<file path="config.mk">
export PLATFORM = asap7
export DESIGN_NAME = alu_cw_issue_queue
export DESIGN_NICKNAME = d
export VERILOG_FILES = /design/src/rtl/alu_cw_pkg.sv /design/src/rtl/alu_cw_field_split.sv /design/src/rtl/alu_cw_issue_queue.sv
export SDC_FILE = /design/constraint.sdc
export NUM_CORES = 1
export LEC_CHECK = 0
export ABC_CLOCK_PERIOD_IN_PS = 350
export BUFFER_PORTS_ARGS = -buffer_cell BUFx3_ASAP7_75t_R
export CAP_MARGIN = 10
export CORE_MARGIN = 1.2
export CORE_UTILIZATION = 25
export CORNER = TC
export CTS_BUF_LIST = BUFx2_ASAP7_75t_R BUFx4_ASAP7_75t_R BUFx8_ASAP7_75t_R
export DETAILED_ROUTE_END_ITERATION = 10
export PLACE_DENSITY = 0.53
export RECOVER_POWER = 25
export SKIP_LAST_GASP = 1
export SYNTH_ARGS = -nofsm -noshare
export SYNTH_HDL_FRONTEND = slang
export SYNTH_SLANG_ARGS = --single-unit
export TNS_END_PERCENT = 30
</file>
<file path="constraint.sdc">
# times in ps, capacitances in fF
create_clock -name clk -period 350 [get_ports clk]
set_input_delay 35 -clock clk [delete_from_list [all_inputs] [get_ports clk]]
set_output_delay 35 -clock clk [all_outputs]
set_load 2 [all_outputs]
</file>
<file path="src/rtl/alu_cw_pkg.sv">
// Shared widths, packed control-word layout and field offsets for the ALU control-word queue.
// Offsets count up from the LSB; the word is packed MSB-first in field order.
package alu_cw_pkg;

    localparam int unsigned DEF_DATA_WIDTH = 16;
    localparam int unsigned DEF_OP_WIDTH   = 4;
    localparam int unsigned DEF_SEL_WIDTH  = 4;
    localparam int unsigned LOAD_SRC_WIDTH = 2;

    function automatic int unsigned cw_width(input int unsigned data_w,
                                             input int unsigned op_w,
                                             input int unsigned sel_w);
        return 1 + op_w + 2 * data_w + 3 * sel_w + 2 + 2 + 2;
    endfunction

    // Fields below out_select have fixed widths, so their offsets are constant.
    localparam int unsigned OFF_STORE_TO_STK = 0;
    localparam int unsigned OFF_STORE_TO_MEM = 1;
    localparam int unsigned OFF_LOAD_SRC     = 2;
    localparam int unsigned OFF_OUT_SELECT   = 4;

    function automatic int unsigned off_b_source(input int unsigned sel_w);
        return OFF_OUT_SELECT + sel_w;
    endfunction

    function automatic int unsigned off_a_source(input int unsigned sel_w);
        return off_b_source(sel_w) + 1;
    endfunction

    function automatic int unsigned off_b_select(input int unsigned sel_w);
        return off_a_source(sel_w) + 1;
    endfunction

    function automatic int unsigned off_a_select(input int unsigned sel_w);
        return off_b_select(sel_w) + sel_w;
    endfunction

    function automatic int unsigned off_b_altern(input int unsigned sel_w);
        return off_a_select(sel_w) + sel_w;
    endfunction

    function automatic int unsigned off_a_altern(input int unsigned data_w,
                                                 input int unsigned sel_w);
        return off_b_altern(sel_w) + data_w;
    endfunction

    function automatic int unsigned off_op(input int unsigned data_w,
                                           input int unsigned sel_w);
        return off_a_altern(data_w, sel_w) + data_w;
    endfunction

    function automatic int unsigned off_pc_inc(input int unsigned data_w,
                                               input int unsigned op_w,
                                               input int unsigned sel_w);
        return off_op(data_w, sel_w) + op_w;
    endfunction

    localparam int unsigned DEF_CW_WIDTH     = cw_width(DEF_DATA_WIDTH, DEF_OP_WIDTH, DEF_SEL_WIDTH);
    localparam int unsigned DEF_OFF_B_SOURCE = off_b_source(DEF_SEL_WIDTH);
    localparam int unsigned DEF_OFF_A_SOURCE = off_a_source(DEF_SEL_WIDTH);
    localparam int unsigned DEF_OFF_B_SELECT = off_b_select(DEF_SEL_WIDTH);
    localparam int unsigned DEF_OFF_A_SELECT = off_a_select(DEF_SEL_WIDTH);
    localparam int unsigned DEF_OFF_B_ALTERN = off_b_altern(DEF_SEL_WIDTH);
    localparam int unsigned DEF_OFF_A_ALTERN = off_a_altern(DEF_DATA_WIDTH, DEF_SEL_WIDTH);
    localparam int unsigned DEF_OFF_OP       = off_op(DEF_DATA_WIDTH, DEF_SEL_WIDTH);
    localparam int unsigned DEF_OFF_PC_INC   = off_pc_inc(DEF_DATA_WIDTH, DEF_OP_WIDTH, DEF_SEL_WIDTH);

    typedef struct packed {
        logic                      pc_inc;
        logic [DEF_OP_WIDTH-1:0]   op;
        logic [DEF_DATA_WIDTH-1:0] a_altern;
        logic [DEF_DATA_WIDTH-1:0] b_altern;
        logic [DEF_SEL_WIDTH-1:0]  a_select;
        logic [DEF_SEL_WIDTH-1:0]  b_select;
        logic                      a_source;
        logic                      b_source;
        logic [DEF_SEL_WIDTH-1:0]  out_select;
        logic [LOAD_SRC_WIDTH-1:0] load_src;
        logic                      store_to_mem;
        logic                      store_to_stk;
    } alu_cw_t;

endpackage

</file>
<file path="src/rtl/alu_cw_field_split.sv">
// Combinational split of one packed control word into ALU datapath fields.
// Every field is forced to zero when the word is not valid, so strobes cannot fire while idle.
module alu_cw_field_split
    import alu_cw_pkg::*;
#(
    parameter  int unsigned DATA_WIDTH = DEF_DATA_WIDTH,
    parameter  int unsigned OP_WIDTH   = DEF_OP_WIDTH,
    parameter  int unsigned SEL_WIDTH  = DEF_SEL_WIDTH,
    localparam int unsigned CW_WIDTH   = cw_width(DATA_WIDTH, OP_WIDTH, SEL_WIDTH)
) (
    input  logic [CW_WIDTH-1:0]       i_cw,
    input  logic                      i_valid,
    output logic                      o_pc_inc,
    output logic [OP_WIDTH-1:0]       o_op,
    output logic [DATA_WIDTH-1:0]     o_a_altern,
    output logic [DATA_WIDTH-1:0]     o_b_altern,
    output logic [SEL_WIDTH-1:0]      o_a_select,
    output logic [SEL_WIDTH-1:0]      o_b_select,
    output logic                      o_a_source,
    output logic                      o_b_source,
    output logic [SEL_WIDTH-1:0]      o_out_select,
    output logic [LOAD_SRC_WIDTH-1:0] o_load_src,
    output logic                      o_store_to_mem,
    output logic                      o_store_to_stk
);

    localparam int unsigned OFF_B_SOURCE = off_b_source(SEL_WIDTH);
    localparam int unsigned OFF_A_SOURCE = off_a_source(SEL_WIDTH);
    localparam int unsigned OFF_B_SELECT = off_b_select(SEL_WIDTH);
    localparam int unsigned OFF_A_SELECT = off_a_select(SEL_WIDTH);
    localparam int unsigned OFF_B_ALTERN = off_b_altern(SEL_WIDTH);
    localparam int unsigned OFF_A_ALTERN = off_a_altern(DATA_WIDTH, SEL_WIDTH);
    localparam int unsigned OFF_OP       = off_op(DATA_WIDTH, SEL_WIDTH);
    localparam int unsigned OFF_PC_INC   = off_pc_inc(DATA_WIDTH, OP_WIDTH, SEL_WIDTH);

    always_comb begin
        o_pc_inc       = 1'b0;
        o_op           = '0;
        o_a_altern     = '0;
        o_b_altern     = '0;
        o_a_select     = '0;
        o_b_select     = '0;
        o_a_source     = 1'b0;
        o_b_source     = 1'b0;
        o_out_select   = '0;
        o_load_src     = '0;
        o_store_to_mem = 1'b0;
        o_store_to_stk = 1'b0;
        if (i_valid) begin
            o_pc_inc       = i_cw[OFF_PC_INC];
            o_op           = i_cw[OFF_OP       +: OP_WIDTH];
            o_a_altern     = i_cw[OFF_A_ALTERN +: DATA_WIDTH];
            o_b_altern     = i_cw[OFF_B_ALTERN +: DATA_WIDTH];
            o_a_select     = i_cw[OFF_A_SELECT +: SEL_WIDTH];
            o_b_select     = i_cw[OFF_B_SELECT +: SEL_WIDTH];
            o_a_source     = i_cw[OFF_A_SOURCE];
            o_b_source     = i_cw[OFF_B_SOURCE];
            o_out_select   = i_cw[OFF_OUT_SELECT +: SEL_WIDTH];
            o_load_src     = i_cw[OFF_LOAD_SRC   +: LOAD_SRC_WIDTH];
            o_store_to_mem = i_cw[OFF_STORE_TO_MEM];
            o_store_to_stk = i_cw[OFF_STORE_TO_STK];
        end
    end

endmodule

</file>
<file path="src/rtl/alu_cw_issue_queue.sv">
// DEPTH-entry FIFO of packed ALU control words, issued head-first over valid/ready.
// The head entry is split into datapath fields; flush empties the queue at the next edge.
module alu_cw_issue_queue
    import alu_cw_pkg::*;
#(
    parameter  int unsigned DATA_WIDTH = DEF_DATA_WIDTH,
    parameter  int unsigned OP_WIDTH   = DEF_OP_WIDTH,
    parameter  int unsigned SEL_WIDTH  = DEF_SEL_WIDTH,
    parameter  int unsigned DEPTH      = 4,
    localparam int unsigned CW_WIDTH   = cw_width(DATA_WIDTH, OP_WIDTH, SEL_WIDTH),
    localparam int unsigned LVL_W      = $clog2(DEPTH + 1)
) (
    input  logic                      clk,
    input  logic                      rst_n,
    input  logic                      cw_valid,
    output logic                      cw_ready,
    input  logic [CW_WIDTH-1:0]       control_word,
    input  logic                      flush,
    output logic                      issue_valid,
    input  logic                      issue_ready,
    output logic [LVL_W-1:0]          level,
    output logic                      program_counter_increment,
    output logic [OP_WIDTH-1:0]       alu_op,
    output logic [DATA_WIDTH-1:0]     alu_a_altern,
    output logic [DATA_WIDTH-1:0]     alu_b_altern,
    output logic [SEL_WIDTH-1:0]      alu_a_select,
    output logic [SEL_WIDTH-1:0]      alu_b_select,
    output logic [SEL_WIDTH-1:0]      alu_out_select,
    output logic                      alu_a_source,
    output logic                      alu_b_source,
    output logic [1:0]                alu_load_src,
    output logic                      alu_store_to_mem,
    output logic                      alu_store_to_stk
);

    localparam int unsigned PTR_W = $clog2(DEPTH);

    logic [CW_WIDTH-1:0] r_mem [DEPTH];
    logic [PTR_W-1:0]    r_wr_ptr;
    logic [PTR_W-1:0]    r_rd_ptr;
    logic [LVL_W-1:0]    r_level;

    logic                w_full;
    logic                w_push;
    logic                w_pop;
    logic [CW_WIDTH-1:0] w_head;

    // Readiness depends only on registered level and flush, never on issue_ready.
    assign w_full      = (r_level == LVL_W'(DEPTH));
    assign cw_ready    = !w_full && !flush;
    assign issue_valid = (r_level != '0);
    assign level       = r_level;

    assign w_push = cw_valid && cw_ready;
    assign w_pop  = issue_valid && issue_ready;
    assign w_head = r_mem[r_rd_ptr];

    always_ff @(posedge clk or negedge rst_n) begin
        if (!rst_n) begin
            r_wr_ptr <= '0;
            r_rd_ptr <= '0;
            r_level  <= '0;
        end else if (flush) begin
            r_wr_ptr <= '0;
            r_rd_ptr <= '0;
            r_level  <= '0;
        end else begin
            if (w_push) begin
                r_wr_ptr <= r_wr_ptr + PTR_W'(1);
            end
            if (w_pop) begin
                r_rd_ptr <= r_rd_ptr + PTR_W'(1);
            end
            case ({w_push, w_pop})
                2'b10:   r_level <= r_level + LVL_W'(1);
                2'b01:   r_level <= r_level - LVL_W'(1);
                default: r_level <= r_level;
            endcase
        end
    end

    // Storage carries no reset: unread entries are masked by issue_valid in the split.
    always_ff @(posedge clk) begin
        if (w_push) begin
            r_mem[r_wr_ptr] <= control_word;
        end
    end

    alu_cw_field_split #(
        .DATA_WIDTH (DATA_WIDTH),
        .OP_WIDTH   (OP_WIDTH),
        .SEL_WIDTH  (SEL_WIDTH)
    ) u_field_split (
        .i_cw           (w_head),
        .i_valid        (issue_valid),
        .o_pc_inc       (program_counter_increment),
        .o_op           (alu_op),
        .o_a_altern     (alu_a_altern),
        .o_b_altern     (alu_b_altern),
        .o_a_select     (alu_a_select),
        .o_b_select     (alu_b_select),
        .o_a_source     (alu_a_source),
        .o_b_source     (alu_b_source),
        .o_out_select   (alu_out_select),
        .o_load_src     (alu_load_src),
        .o_store_to_mem (alu_store_to_mem),
        .o_store_to_stk (alu_store_to_stk)
    );

endmodule
</file>
==> After elaboration in Yosys (flattened, before gate mapping) <==
Memory sizes are Yosys's and may differ from the RTL's.
Index checks and enable logic that the tools add are counted.
{ "totals": {"reg_bits": 7, "input_bits": 60, "wordCells": 40, "ramBits": 220, "n_memories": 1} }
{ "memory_table": {"columns": ["memory", "words", "width", "read_ports", "rd_clocked_by_memory_dff", "write_ports", "line", "source"], "rows": [
  ["r_mem", 4, 55, 1, 0, 1, "alu_cw_issue_queue.sv:38", "logic [CW_WIDTH-1:0] r_mem [DEPTH];"]
]} }
{ "classes": {"reduce_logical": 9, "mux": 20, "eq_ne": 3, "addsub": 4} }
{ "ops": {"columns": ["cell", "count"], "rows": [
  ["$mux 16", 2],
  ["$mux 4", 4],
  ["$mux 2", 5],
  ["$mux 1", 7],
  ["$pmux 3 s2", 1],
  ["$reduce_bool 3->1", 2],
  ["$add 2x1->2 const B", 2],
  ["$reduce_bool 2->1", 2],
  ["$add 3x1->3 const B", 1],
  ["$eq 3x3->1 const B", 1],
  ["$logic_and 1x1->1", 3],
  ["$mux 3", 1],
  ["$sub 3x1->3 const B", 1],
  ["$eq 2x1->1 const B", 1],
  ["$eq 2x2->1 const B", 1],
  ["$logic_not 1->1", 2]
]} }

==> Depth between registers and ports, before layout <==
Gate-level depths: netlist (run 1).
{ "depth": {"ltp_word": 7, "depth_mapped": 7, "ltp_nobuf": 4} }

==> Modules after synthesis <==
Synthesis (run 1) repeated with hierarchy kept, for this count alone.
{ "unflattened": {"cells_unflattened": 1343, "hier_area_um2": 166.664} }
{ "by_module_without_submodules": {"columns": ["mod", "area_per_inst_um2", "n_inst", "seq_area_each_um2", "cells_per_inst"], "rows": [
  ["alu_cw_issue_queue", 157.362, 1, 66.806, 1282],
  ["alu_cw_field_split", 9.302, 1, 0.000, 61]
]} }

==> Least setup slack after synthesis (run 1) <==
OpenSTA, ideal clock, no wires.
{ "synth_timing": {"path_type": "register to output", "startpoint": "register r_rd_ptr[0]", "endpoint": "output port alu_a_altern[0]", "path_buffers": 2, "path_stages_with_launch": 7, "setup_slack_ps": 93.4, "t_arrival_ps": 221.6, "required_time_ps": 315.0, "path_cell_list": "DFFASRHQNx1 > INVx1 > BUFx2 > BUFx3 > NAND2x1 > OA211x2 > OA21x2"} }
{ "synth_between": {"elab_chain_cells": 2} }
{ "synth_lines": {"columns": ["item", "line", "source"], "rows": [
  ["from (decl)", "alu_cw_issue_queue.sv:40", "logic [PTR_W-1:0] r_rd_ptr;"],
  ["from (signal assigned)", "alu_cw_issue_queue.sv:72", "r_rd_ptr <= r_rd_ptr + PTR_W'(1);"],
  ["$mem_v2 4x55", null, null],
  ["$mux 16", "alu_cw_field_split.sv:49", "if (i_valid) begin"],
  ["to (decl)", "alu_cw_issue_queue.sv:24", "output logic [DATA_WIDTH-1:0] alu_a_altern,"]
]} }
No other way between the ends.

==> Final worst setup path (run 1) <==
{ "layout_timing": {"startpoint": "register r_rd_ptr[1]", "endpoint": "output port alu_a_altern[3]"} }
The elaborated chain is that of the path after synthesis.

==> impl_results.md, run 1 <==
* Outcome: finished, violations left
* Failing checks: negative setup slack
* Crit path cell chain: BUFx6f -> OA211x2 -> OA21x2 -> BUFx3
* Post-DP HPWL at 2440 um
* Final TNS setup at -567 ps
* CP Data Arrival Time at 339 ps
* Critical Path Slowest Stage Cell: DFFASRHQNx1
* Clk pwr share at 23.8%
* Sink Count at 227
* Post-synth cell types at 35
* Via count at 12,400
* M4 routed WL at 357 um
* Post-synthesis simple-gate area fraction at 16.6%
* Crit path required time at 315 ps
* Initial core utilization at 25.4%
* Actual slew at the worst max-slew pin at 173 ps
* Post-Synthesis Cells at 1,274
* Ys Warns at 1
* PnR worst setup slack at -23.7 ps
* Seq pwr share at 47.3%
* Logic gate share of total power at 29.0%
* Largest family of logic cells by synthesized area: compound AO/OA/AOI/OAI gates
* Num rows at 93
* Commonest cells after routing, fill and taps aside: DFFHQNx1 (220), INVx1 (169), OA21x2 (166)
* Pre-antenna DRT Iters at 4
* Grt ovf at 0
* Setup-failing EPs final at 53
* Crit. End Element: output pin
* CP Class: reg -> out
* Clock Tree Root: BUFx8
* Nets at 1,552
* First-pass GRT wire length at 6570 um
* Int Pwr at 2.12 mW
* F_max at 2680 MHz
* CTS Buffer Depth at 3
* Fill count at 2,986
* Switching part of the total power at 27.6%
* Sw Pwr at 0.809 mW
* Max-slew headroom at 45.9%
* Clock Latency Late Sink at 85 ps
* DR vias/cell at 7.09
* PD cells at 15,000 mW/mm^2
* Post-Syn Area at 162 sq um
* Worst-path clk slew at 15 ps
* Asr flop ratio synth at 3.08%
* Largest fanout on the critical path at 56
* Ant diodes at 0
* Fraction of layout cells with a size suffix above 1 at 50.3%
* DP Worst Slack at 49.6 ps
* Vias in the first global route at 11,300
* Final Skew at 4.81 ps
* Buffers & Inverters on Critical Path at 2
* Largest delay share family, worst path: compound AO/OA/AOI/OAI gates
* Routed len/inst at 2.60 um
* CTS H-Tree Depth at 1
* Die Ht at 27.8 um
* Initial DRC Count at 187
* Die area at 775 sq um
* RD Place Congestion at 0.514
* Xor/xnor cell area share of the yosys netlist at 0.297%
* Tmin final at 374 ps
* Tot GR Track Use at 6.76%
* Critical path launch point type: register
* Max Cap Viol at 0
* Cts bufs inserted at 30
* Antenna-violating nets left at 0
* Port Buffer Count at 119
* Tightest Hold Check Type: in -> reg
* Register area share after synthesis at 41.3%
* IR drop worst, VDD at 2.95 mV
* M3 Wirelength at 2150 um
* Die W at 27.8 um
* Fin. max-slew vios at 0
* Seq cells post-synth at 227
* Most common cell after layout, fill and taps aside: DFFHQNx1
* Final WL at 4540 um
* Largest net degree at the start of global routing at 79
* Ys flop type: DFFHQNx1
* TritonCTS clock tree: done
* Unrepaired setup endpoints after global routing: yes
* # IOs at 120
* LEAKAGE at 184 nW
* Slowest stage delay, CP at 71 ps
* M2 WL at 1920 um
* Period utilization at 107%
* Area share of fa/ha/maj cells after synthesis at 0%
* Syn avg cell area at 0.127 sq um
* Area growth syn-to-layout at 20.8%
* Final hold vios at 0
* Compound-Gate Fraction of Synth Area at 29.9%
* DRC viols at 0
* Core area at 637 sq um
[Yosys cell counts (2+ instances only)]
library cell | n | share of area (%)
OR3x1 | 118 | 6.4
BUFx6f | 10 | 0.90
INVx1 | 171 | 4.6
DFFASRHQNx1 | 7 | 1.6
BUFx2 | 60 | 2.7
AO21x2 | 86 | 5.4
NOR2x1 | 2 | 0.11
BUFx3 | 35 | 1.9
AOI21x1 | 57 | 4.1
NOR2x2 | 2 | 0.18
OA21x2 | 166 | 10
DFFHQNx1 | 220 | 40
AO21x1 | 26 | 1.4
BUFx12f | 9 | 1.5
XNOR2x2 | 2 | 0.20
AND2x2 | 3 | 0.16
BUFx4f | 2 | 0.14
OA211x2 | 111 | 8.0
NAND2x1 | 112 | 6.1
AND3x1 | 60 | 3.2
[path summary, 6_finish.rpt]
kind,start,end,slack [ps],cells past startpoint
worst min-delay path,control_word[14],r_mem[0][14],6,4
worst min register to register,r_mem[0][32],r_mem[0][32],66,2
worst max register to register,level[2],r_mem[3][10],52,6
worst max-delay path,r_rd_ptr[1],alu_a_altern[3],-24,4
min in group asynchronous,rst_n,level[2],10,5
max in group asynchronous,rst_n,r_rd_ptr[1],322,5
[cell families (layout without fill, tap and decap cells)]
family | after synthesis | count (layout)
AOI/OAI and AO/OA | 450 | 450
DFF | 227 | 227
xor gates and xnor gates | 3 | 3
other | 1 | 7
and+or+nand+nor | 302 | 302
buffers and inverters | 291 | 527
[what timing repair did]
action,in CTS,in global routing
pin swaps,18,16
resized for setup,52,29
hold buffers,124,4
setup endpoints to repair,56,55
hold endpoints to repair,234,4
cloned,8,6
setup buffers,8,1
[metrics by stage]
step	utilization (%)	total power [mW]	hold slack, ps	std cells	area [sq um]
finish	30.7	2.93	5.60	1749	195
global route	30.7	3.03	0.0777	1749	195
CTS	30.3	2.92	0.0624	1738	193
detailed placement	26.9	2.16	32.0	1542	171
global placement	26.9	2.16	31.7	1542	171
floorplan	-	2.05	13.8	1280	162
[metal layers]
layer,track usage [%],up-vias,share of wire (%)
M7,0,-,0
M6,0,0,0
M5,1.24,0,2.6
M4,1.56,115,7.9
M3,13.6,629,47
M2,16.4,6925,42
M1,-,4729,-
[power groups by stage]
| stage | clock (mW) | combinational (mW) | sequential (mW) |
|---|---|---|---|
| after global placement | 0 | 0.759 | 1.40 |
| after CTS | 0.707 | 0.833 | 1.38 |
| after global routing | 0.737 | 0.896 | 1.40 |
| after detailed placement | 0 | 0.765 | 1.40 |
| after floorplan | 0 | 0.667 | 1.38 |
| final | 0.697 | 0.849 | 1.39 |
[worst register-to-register path: cells and delay by family (launching register included)]
kind                   cells  stage delay, ps
buffers and inverters      3             111
AO/OA/AOI/OAI              2              73
AND/OR/NAND/NOR            1              43
flip-flops                 1              67
[cell type report]
type,instances,area (sq um),share of cell area (%)
clock buffer,51,7.60,3.89
clock inverter,5,0.321,0.164
inverter,175,7.96,4.07
multi-input combinational,755,77.2,39.5
sequential,227,66.8,34.2
tap,233,6.79,3.48
tie,7,0.306,0.157
timing repair buffer,295,28.4,14.5
timing repair inverter,1,0.0875,0.0448
[sequential cells by signal (all words and copies together) (netlist names)]
signal,cells
r_mem,220
level,3
r_rd_ptr,2
r_wr_ptr,2
No activity file was read; power rests on OpenSTA's default activity.
==> run 2, diff against run 1 <==
==> constraint.sdc (replaced) <==
# times in ps, capacitances in fF
create_clock -name clk -period 350 [get_ports clk]
set_input_delay 17.5 -clock clk [delete_from_list [all_inputs] [get_ports clk]]
set_output_delay 17.5 -clock clk [all_outputs]
set_load 2 [all_outputs]
==> run 2 against run 1 <==
Compared with the run above: the run now ends clean; sequential power is essentially flat; first-iteration DRC count grew 53%; wire length shrank 0.18%; global-route usage is essentially flat; non-clock buffer count grew 95; via count grew 3.8%; critical endpoint is now alu_b_altern[0]; largest cell class unchanged; largest power group unchanged.
==> impl_results.md, run 2 (synthesis results as in run 1) <==
* Most common cell after layout, fill and taps aside: BUFx2
* Ant diodes at 0
* GR peak layer: M2
* F_max at 2870 MHz
* Routed len/inst at 2.47 um
* Final Skew at 7.56 ps
* Crit path required time at 333 ps
* Commonest cells after routing, fill and taps aside: BUFx2 (232), DFFHQNx1 (220), INVx1 (171)
* Slowest stage delay, CP at 65 ps
* Largest net degree at the start of global routing at 61
* CP Class: reg -> out
* Total power draw at 2.94 mW
* Tmin final at 349 ps
* Period utilization at 99.6%
* Post-DP HPWL at 2450 um
* Initial core utilization at 25.4%
* Antenna-violating nets left at 0
* Initial DRC Count at 287
* Fin. max-slew vios at 0
* Actual slew at the worst max-slew pin at 216 ps
* Area growth syn-to-layout at 23.8%
* DR vias/cell at 7.00
* Final WL at 4530 um
* M3 Use GR at 13.7%
* Tot GR Track Use at 6.76%
* Vias in the first global route at 11,800
* Grt M4 use at 1.60%
* IR drop worst, VDD at 3.39 mV
* # IOs at 120
* Fraction of layout cells with a size suffix above 1 at 51.9%
* Fill count at 3,077
* Crit. End Element: output pin
* Worst R2R Path Depth at 7
* Unrepaired setup endpoints after global routing: yes
* Die W at 27.8 um
* Largest register FFs at 220
* Final hold vios at 0
* Port Buffer Count at 119
* Via count at 12,900
* Global-route M2 utilization at 16.3%
* CTS Buffer Depth at 3
* Die area at 775 sq um
* Critical path launch point type: register
* Clock Tree Root: BUFx8
* CTS H-Tree Depth at 1
* Setup-failing EPs final at 0
* Top reg by flops: r_mem
* Sink Count at 227
* Clock Latency Late Sink at 87 ps
* Nets at 1,646
* DRC viols at 0
* RD Place Congestion at 0.516
* Critical Path Slowest Stage Cell: DFFASRHQNx1
* Outcome: finished clean
* LEAKAGE at 189 nW
* Final TNS setup at 0 ps
* Pre-antenna DRT Iters at 3
* CP Data Arrival Time at 331 ps
* PD cells at 14,700 mW/mm^2
* Grt ovf at 0
* Die Ht at 27.8 um
* Max-slew headroom at 32.5%
* Crit path cell chain: BUFx3 -> INVx4 -> BUFx6f -> BUFx6f -> NAND2x1 -> OA211x2 -> OA21x2 -> BUFx3
* Max Cap Viol at 0
* Largest fanout on the critical path at 6
* Cts bufs inserted at 29
* TritonCTS clock tree: done
* Worst hold stages at 5
* Num rows at 93
* Core area at 637 sq um
* Tightest Hold Check Type: in -> reg
* Worst-path clk slew at 16 ps
* First-pass GRT wire length at 6620 um
-- run 2: path summary, 6_finish.rpt --
kind,startpoint,end,slack (ps)
setup / recovery,r_rd_ptr[0],alu_b_altern[0],1
hold / removal,control_word[54],r_mem[0][54],3
setup reg to reg,level[0],r_mem[1][32],11
hold reg to reg,r_mem[0][19],r_mem[0][19],65
max in group asynchronous,rst_n,r_wr_ptr[1],324
min in group asynchronous,rst_n,r_rd_ptr[0],7
-- run 2: where the power goes --
group	total (mW)	switching, mW	internal, mW
sequential	1.38	0.155	1.22
clock	0.652	0.287	0.365
combinational	0.909	0.368	0.541
-- run 2: repair_timing --
action                     in CTS  in global routing
resized for setup              30                 25
hold endpoints to repair      234                  0
setup endpoints to repair      55                 55
hold buffers                  216                  0
gates cloned                    6                  6
setup buffers                  12                  4
pin swaps                       1                 15
-- run 2: layout make-up --
| class | instances | area, sq um | area share, % |
|---|---|---|---|
| clock inverters | 5 | 0.350 | 0.175 |
| repair inverters | 1 | 0.0583 | 0.0291 |
| multi-input cells | 755 | 76.3 | 38.1 |
| well taps | 233 | 6.79 | 3.39 |
| clock buffers | 46 | 6.82 | 3.41 |
| repair buffers | 390 | 35.0 | 17.5 |
| tie cells | 7 | 0.306 | 0.153 |
| flip-flops and latches | 227 | 66.8 | 33.4 |
| inverters | 175 | 7.87 | 3.93 |
-- run 2: through the flow --
stage	cells	setup WS [ps]	hold WS (ps)	util, %	instance area [sq um]
after detailed placement	1545	45.7	14.5	26.9	172
after global routing	1839	-15.1	0.299	31.4	200
final	1839	1.47	2.86	31.4	200
after global placement	1545	48.5	14.3	26.9	172
after floorplan	1280	109	-3.66	-	162
after CTS	1830	-0.626	0.153	31.1	198
-- run 2: worst max-delay path, delay by kind of cell (launching register included) --
family,cells,cell delay (ps)
buffers and inverters,5,105
flip-flops,1,65
AO/OA/AOI/OAI,2,60
AND/OR/NAND/NOR,1,10
-- run 2: per-layer routing --
metal	part of all wire, %	wire length, um	vias up
M6	0	0	0
M3	48	2170	660
M5	2.4	110	0
M2	42	1890	7188
M7	0	0	-
M1	-	-	4913
M4	8.0	363	105
==> run 3, diff against run 2 <==
--- a/config.mk
+++ b/config.mk
@@ -17,2 +17,3 @@
 export RECOVER_POWER = 25
+export SETUP_SLACK_MARGIN = 40.0
 export SKIP_LAST_GASP = 1
==> constraint.sdc (replaced) <==
# times in ps, capacitances in fF
create_clock -name clk -period 350 [get_ports clk]
set_input_delay 87.5 -clock clk [delete_from_list [all_inputs] [get_ports clk]]
set_output_delay 87.5 -clock clk [all_outputs]
set_load 2 [all_outputs]
==> run 3 against run 2 <==
Compared with the run above: the flow now finishes with violations (negative setup slack); register-to-register slack improved by 20 ps; critical path depth fell by 4; power decreased by 2.5%; global-route usage decreased by 0.13 points; maximum frequency fell by 18%; wire length decreased by 3.7%; combinational power shrank 11%; first-iteration DRC count fell by 7.3%; critical endpoint is now alu_b_altern[12].
==> impl_results.md, run 3 (synthesis results as in run 1) <==
* # IOs at 120
* Crit. End Element: output pin
* Failing checks: negative setup slack
* Post-DP HPWL at 2440 um
* Fin. max-slew vios at 0
* LEAKAGE at 175 nW
* Routed len/inst at 2.69 um
* Die area at 775 sq um
* Crit path cell chain: BUFx4f -> OA211x2 -> OA21x2 -> BUFx3
* Worst R2R Path Depth at 5
* Tot GR Track Use at 6.63%
* Final WL at 4370 um
* Global-route M2 utilization at 16.2%
* Die W at 27.8 um
* PnR worst setup slack at -72.5 ps
* RD Place Congestion at 0.516
* Nets at 1,428
* TritonCTS clock tree: done
* Fraction of layout cells with a size suffix above 1 at 44.9%
* Largest net degree at the start of global routing at 62
* CP Class: reg -> out
* M3 Use GR at 13.0%
* Crit path required time at 263 ps
* Cts bufs inserted at 31
* Critical path launch point type: register
* F_max at 2370 MHz
* Initial core utilization at 25.4%
* Area growth syn-to-layout at 14.7%
* Setup-failing EPs final at 57
* Core area at 637 sq um
* Via count at 11,800
* Largest register FFs at 220
* Max Cap Viol at 0
* IR drop worst, VDD at 2.86 mV
* Largest fanout on the critical path at 38
* Unrepaired setup endpoints after global routing: yes
* Tightest Hold Check Type: in -> async
* Slowest stage delay, CP at 72 ps
* First-pass GRT wire length at 6380 um
* Actual slew at the worst max-slew pin at 162 ps
* CTS Buffer Depth at 3
* Grt ovf at 0
* Max-slew headroom at 49.5%
* Most common cell after layout, fill and taps aside: DFFHQNx1
* PD cells at 15,400 mW/mm^2
* Grt M4 use at 1.70%
* Clock Latency Late Sink at 86 ps
* Vias in the first global route at 10,700
* Ant diodes at 0
* DR vias/cell at 7.26
* Period utilization at 121%
* Num rows at 93
* Final TNS setup at -3390 ps
* Placed inst area at 173 sq um
* Port Buffer Count at 119
* Final Skew at 6.06 ps
* Placed insts at 1,551
* Tmin final at 423 ps
* Initial DRC Count at 266
* Commonest cells after routing, fill and taps aside: DFFHQNx1 (220), INVx1 (169), OA21x2 (166)
* Post-route cell area at 186 sq um
* Antenna-violating nets left at 0
* Buffers & Inverters on Critical Path at 2
* Non-Filler Instances at 1,623
* Pre-antenna DRT Iters at 4
* Top reg by flops: r_mem
* DRC viols at 0
* Sink Count at 227
* Crit path depth at 4
* Final hold vios at 0
* Clock Tree Root: BUFx8
* Critical Path Slowest Stage Cell: DFFASRHQNx1
* Worst-path clk slew at 14 ps
* CTS H-Tree Depth at 1
* Largest delay share family, worst path: compound AO/OA/AOI/OAI gates
* Outcome: finished, violations left
* GR peak layer: M2
* Die Ht at 27.8 um
* CP Data Arrival Time at 335 ps
-- run 3: cell count changes in the layout (fill, tap and decap cells not counted), sizes merged --
cell / delta
BUF: -217
INV: +1
-- run 3: worst reg2reg max path, delay by kind of cell (launching register included) --
kind                   cells  stage delay, ps
AO/OA/AOI/OAI              2              75
flip-flops                 1              64
AND/OR/NAND/NOR            1              87
buffers and inverters      2              80
-- run 3: path summary, 6_finish.rpt --
kind                                 start               end  slack (ps)
setup / recovery               r_rd_ptr[1]  alu_b_altern[12]         -73
hold / removal                       rst_n          level[0]          15
setup reg to reg                  level[2]      r_mem[0][10]          31
hold reg to reg               r_mem[0][30]      r_mem[0][30]          65
max in group asynchronous            rst_n       r_rd_ptr[1]         319
min in group clk           control_word[4]       r_mem[1][4]          23
-- run 3: timing repair --
item | in CTS | in global routing
endpoints found under the setup margin | 60 | 86
gates cloned | 12 | 1
hold endpoints to repair | 7 | 0
resized for setup | 52 | 9
setup buffers | 3 | 0
pin swaps | 15 | 10
hold buffers | 1 | 0
-- run 3: cell type report --
type                    count  area [sq um]
fillers                  2890           452
multi-input cells         755          76.5
flip-flops and latches    227          66.8
repair buffers            170          19.5
inverters                 175          8.02
clock buffers              49          7.14
well taps                 233          6.79
clock inverters             6         0.394
tie cells                   7         0.306
repair inverters            1         0.102
-- run 3: report_power, final --
part	switching (mW)	total (mW)	internal (mW)
clock	0.296	0.676	0.380
combinational	0.339	0.808	0.469
sequential	0.158	1.38	1.22
total	0.793	2.87	2.07
-- run 3: metrics by stage --
step / setup slack (ps) / hold slack, ps / total power, mW / utilization [%]
floorplan: 40.9 / 63.6 / 2.05 / -
global placement: 15.6 / 65.0 / 2.16 / 27.1
detailed placement: 14.7 / 65.0 / 2.17 / 27.1
CTS: -68.4 / 4.77 / 2.88 / 29.0
global route: -86.5 / 8.11 / 2.97 / 29.1
finish: -72.5 / 15.0 / 2.87 / 29.1
-- run 3: per-layer routing --
| metal | wire, um | up-vias |
|---|---|---|
| M7 | 0 | - |
| M6 | 0 | 0 |
| M4 | 331 | 114 |
| M1 | - | 4479 |
| M3 | 1980 | 597 |
| M2 | 1910 | 6593 |
| M5 | 146 | 0 |
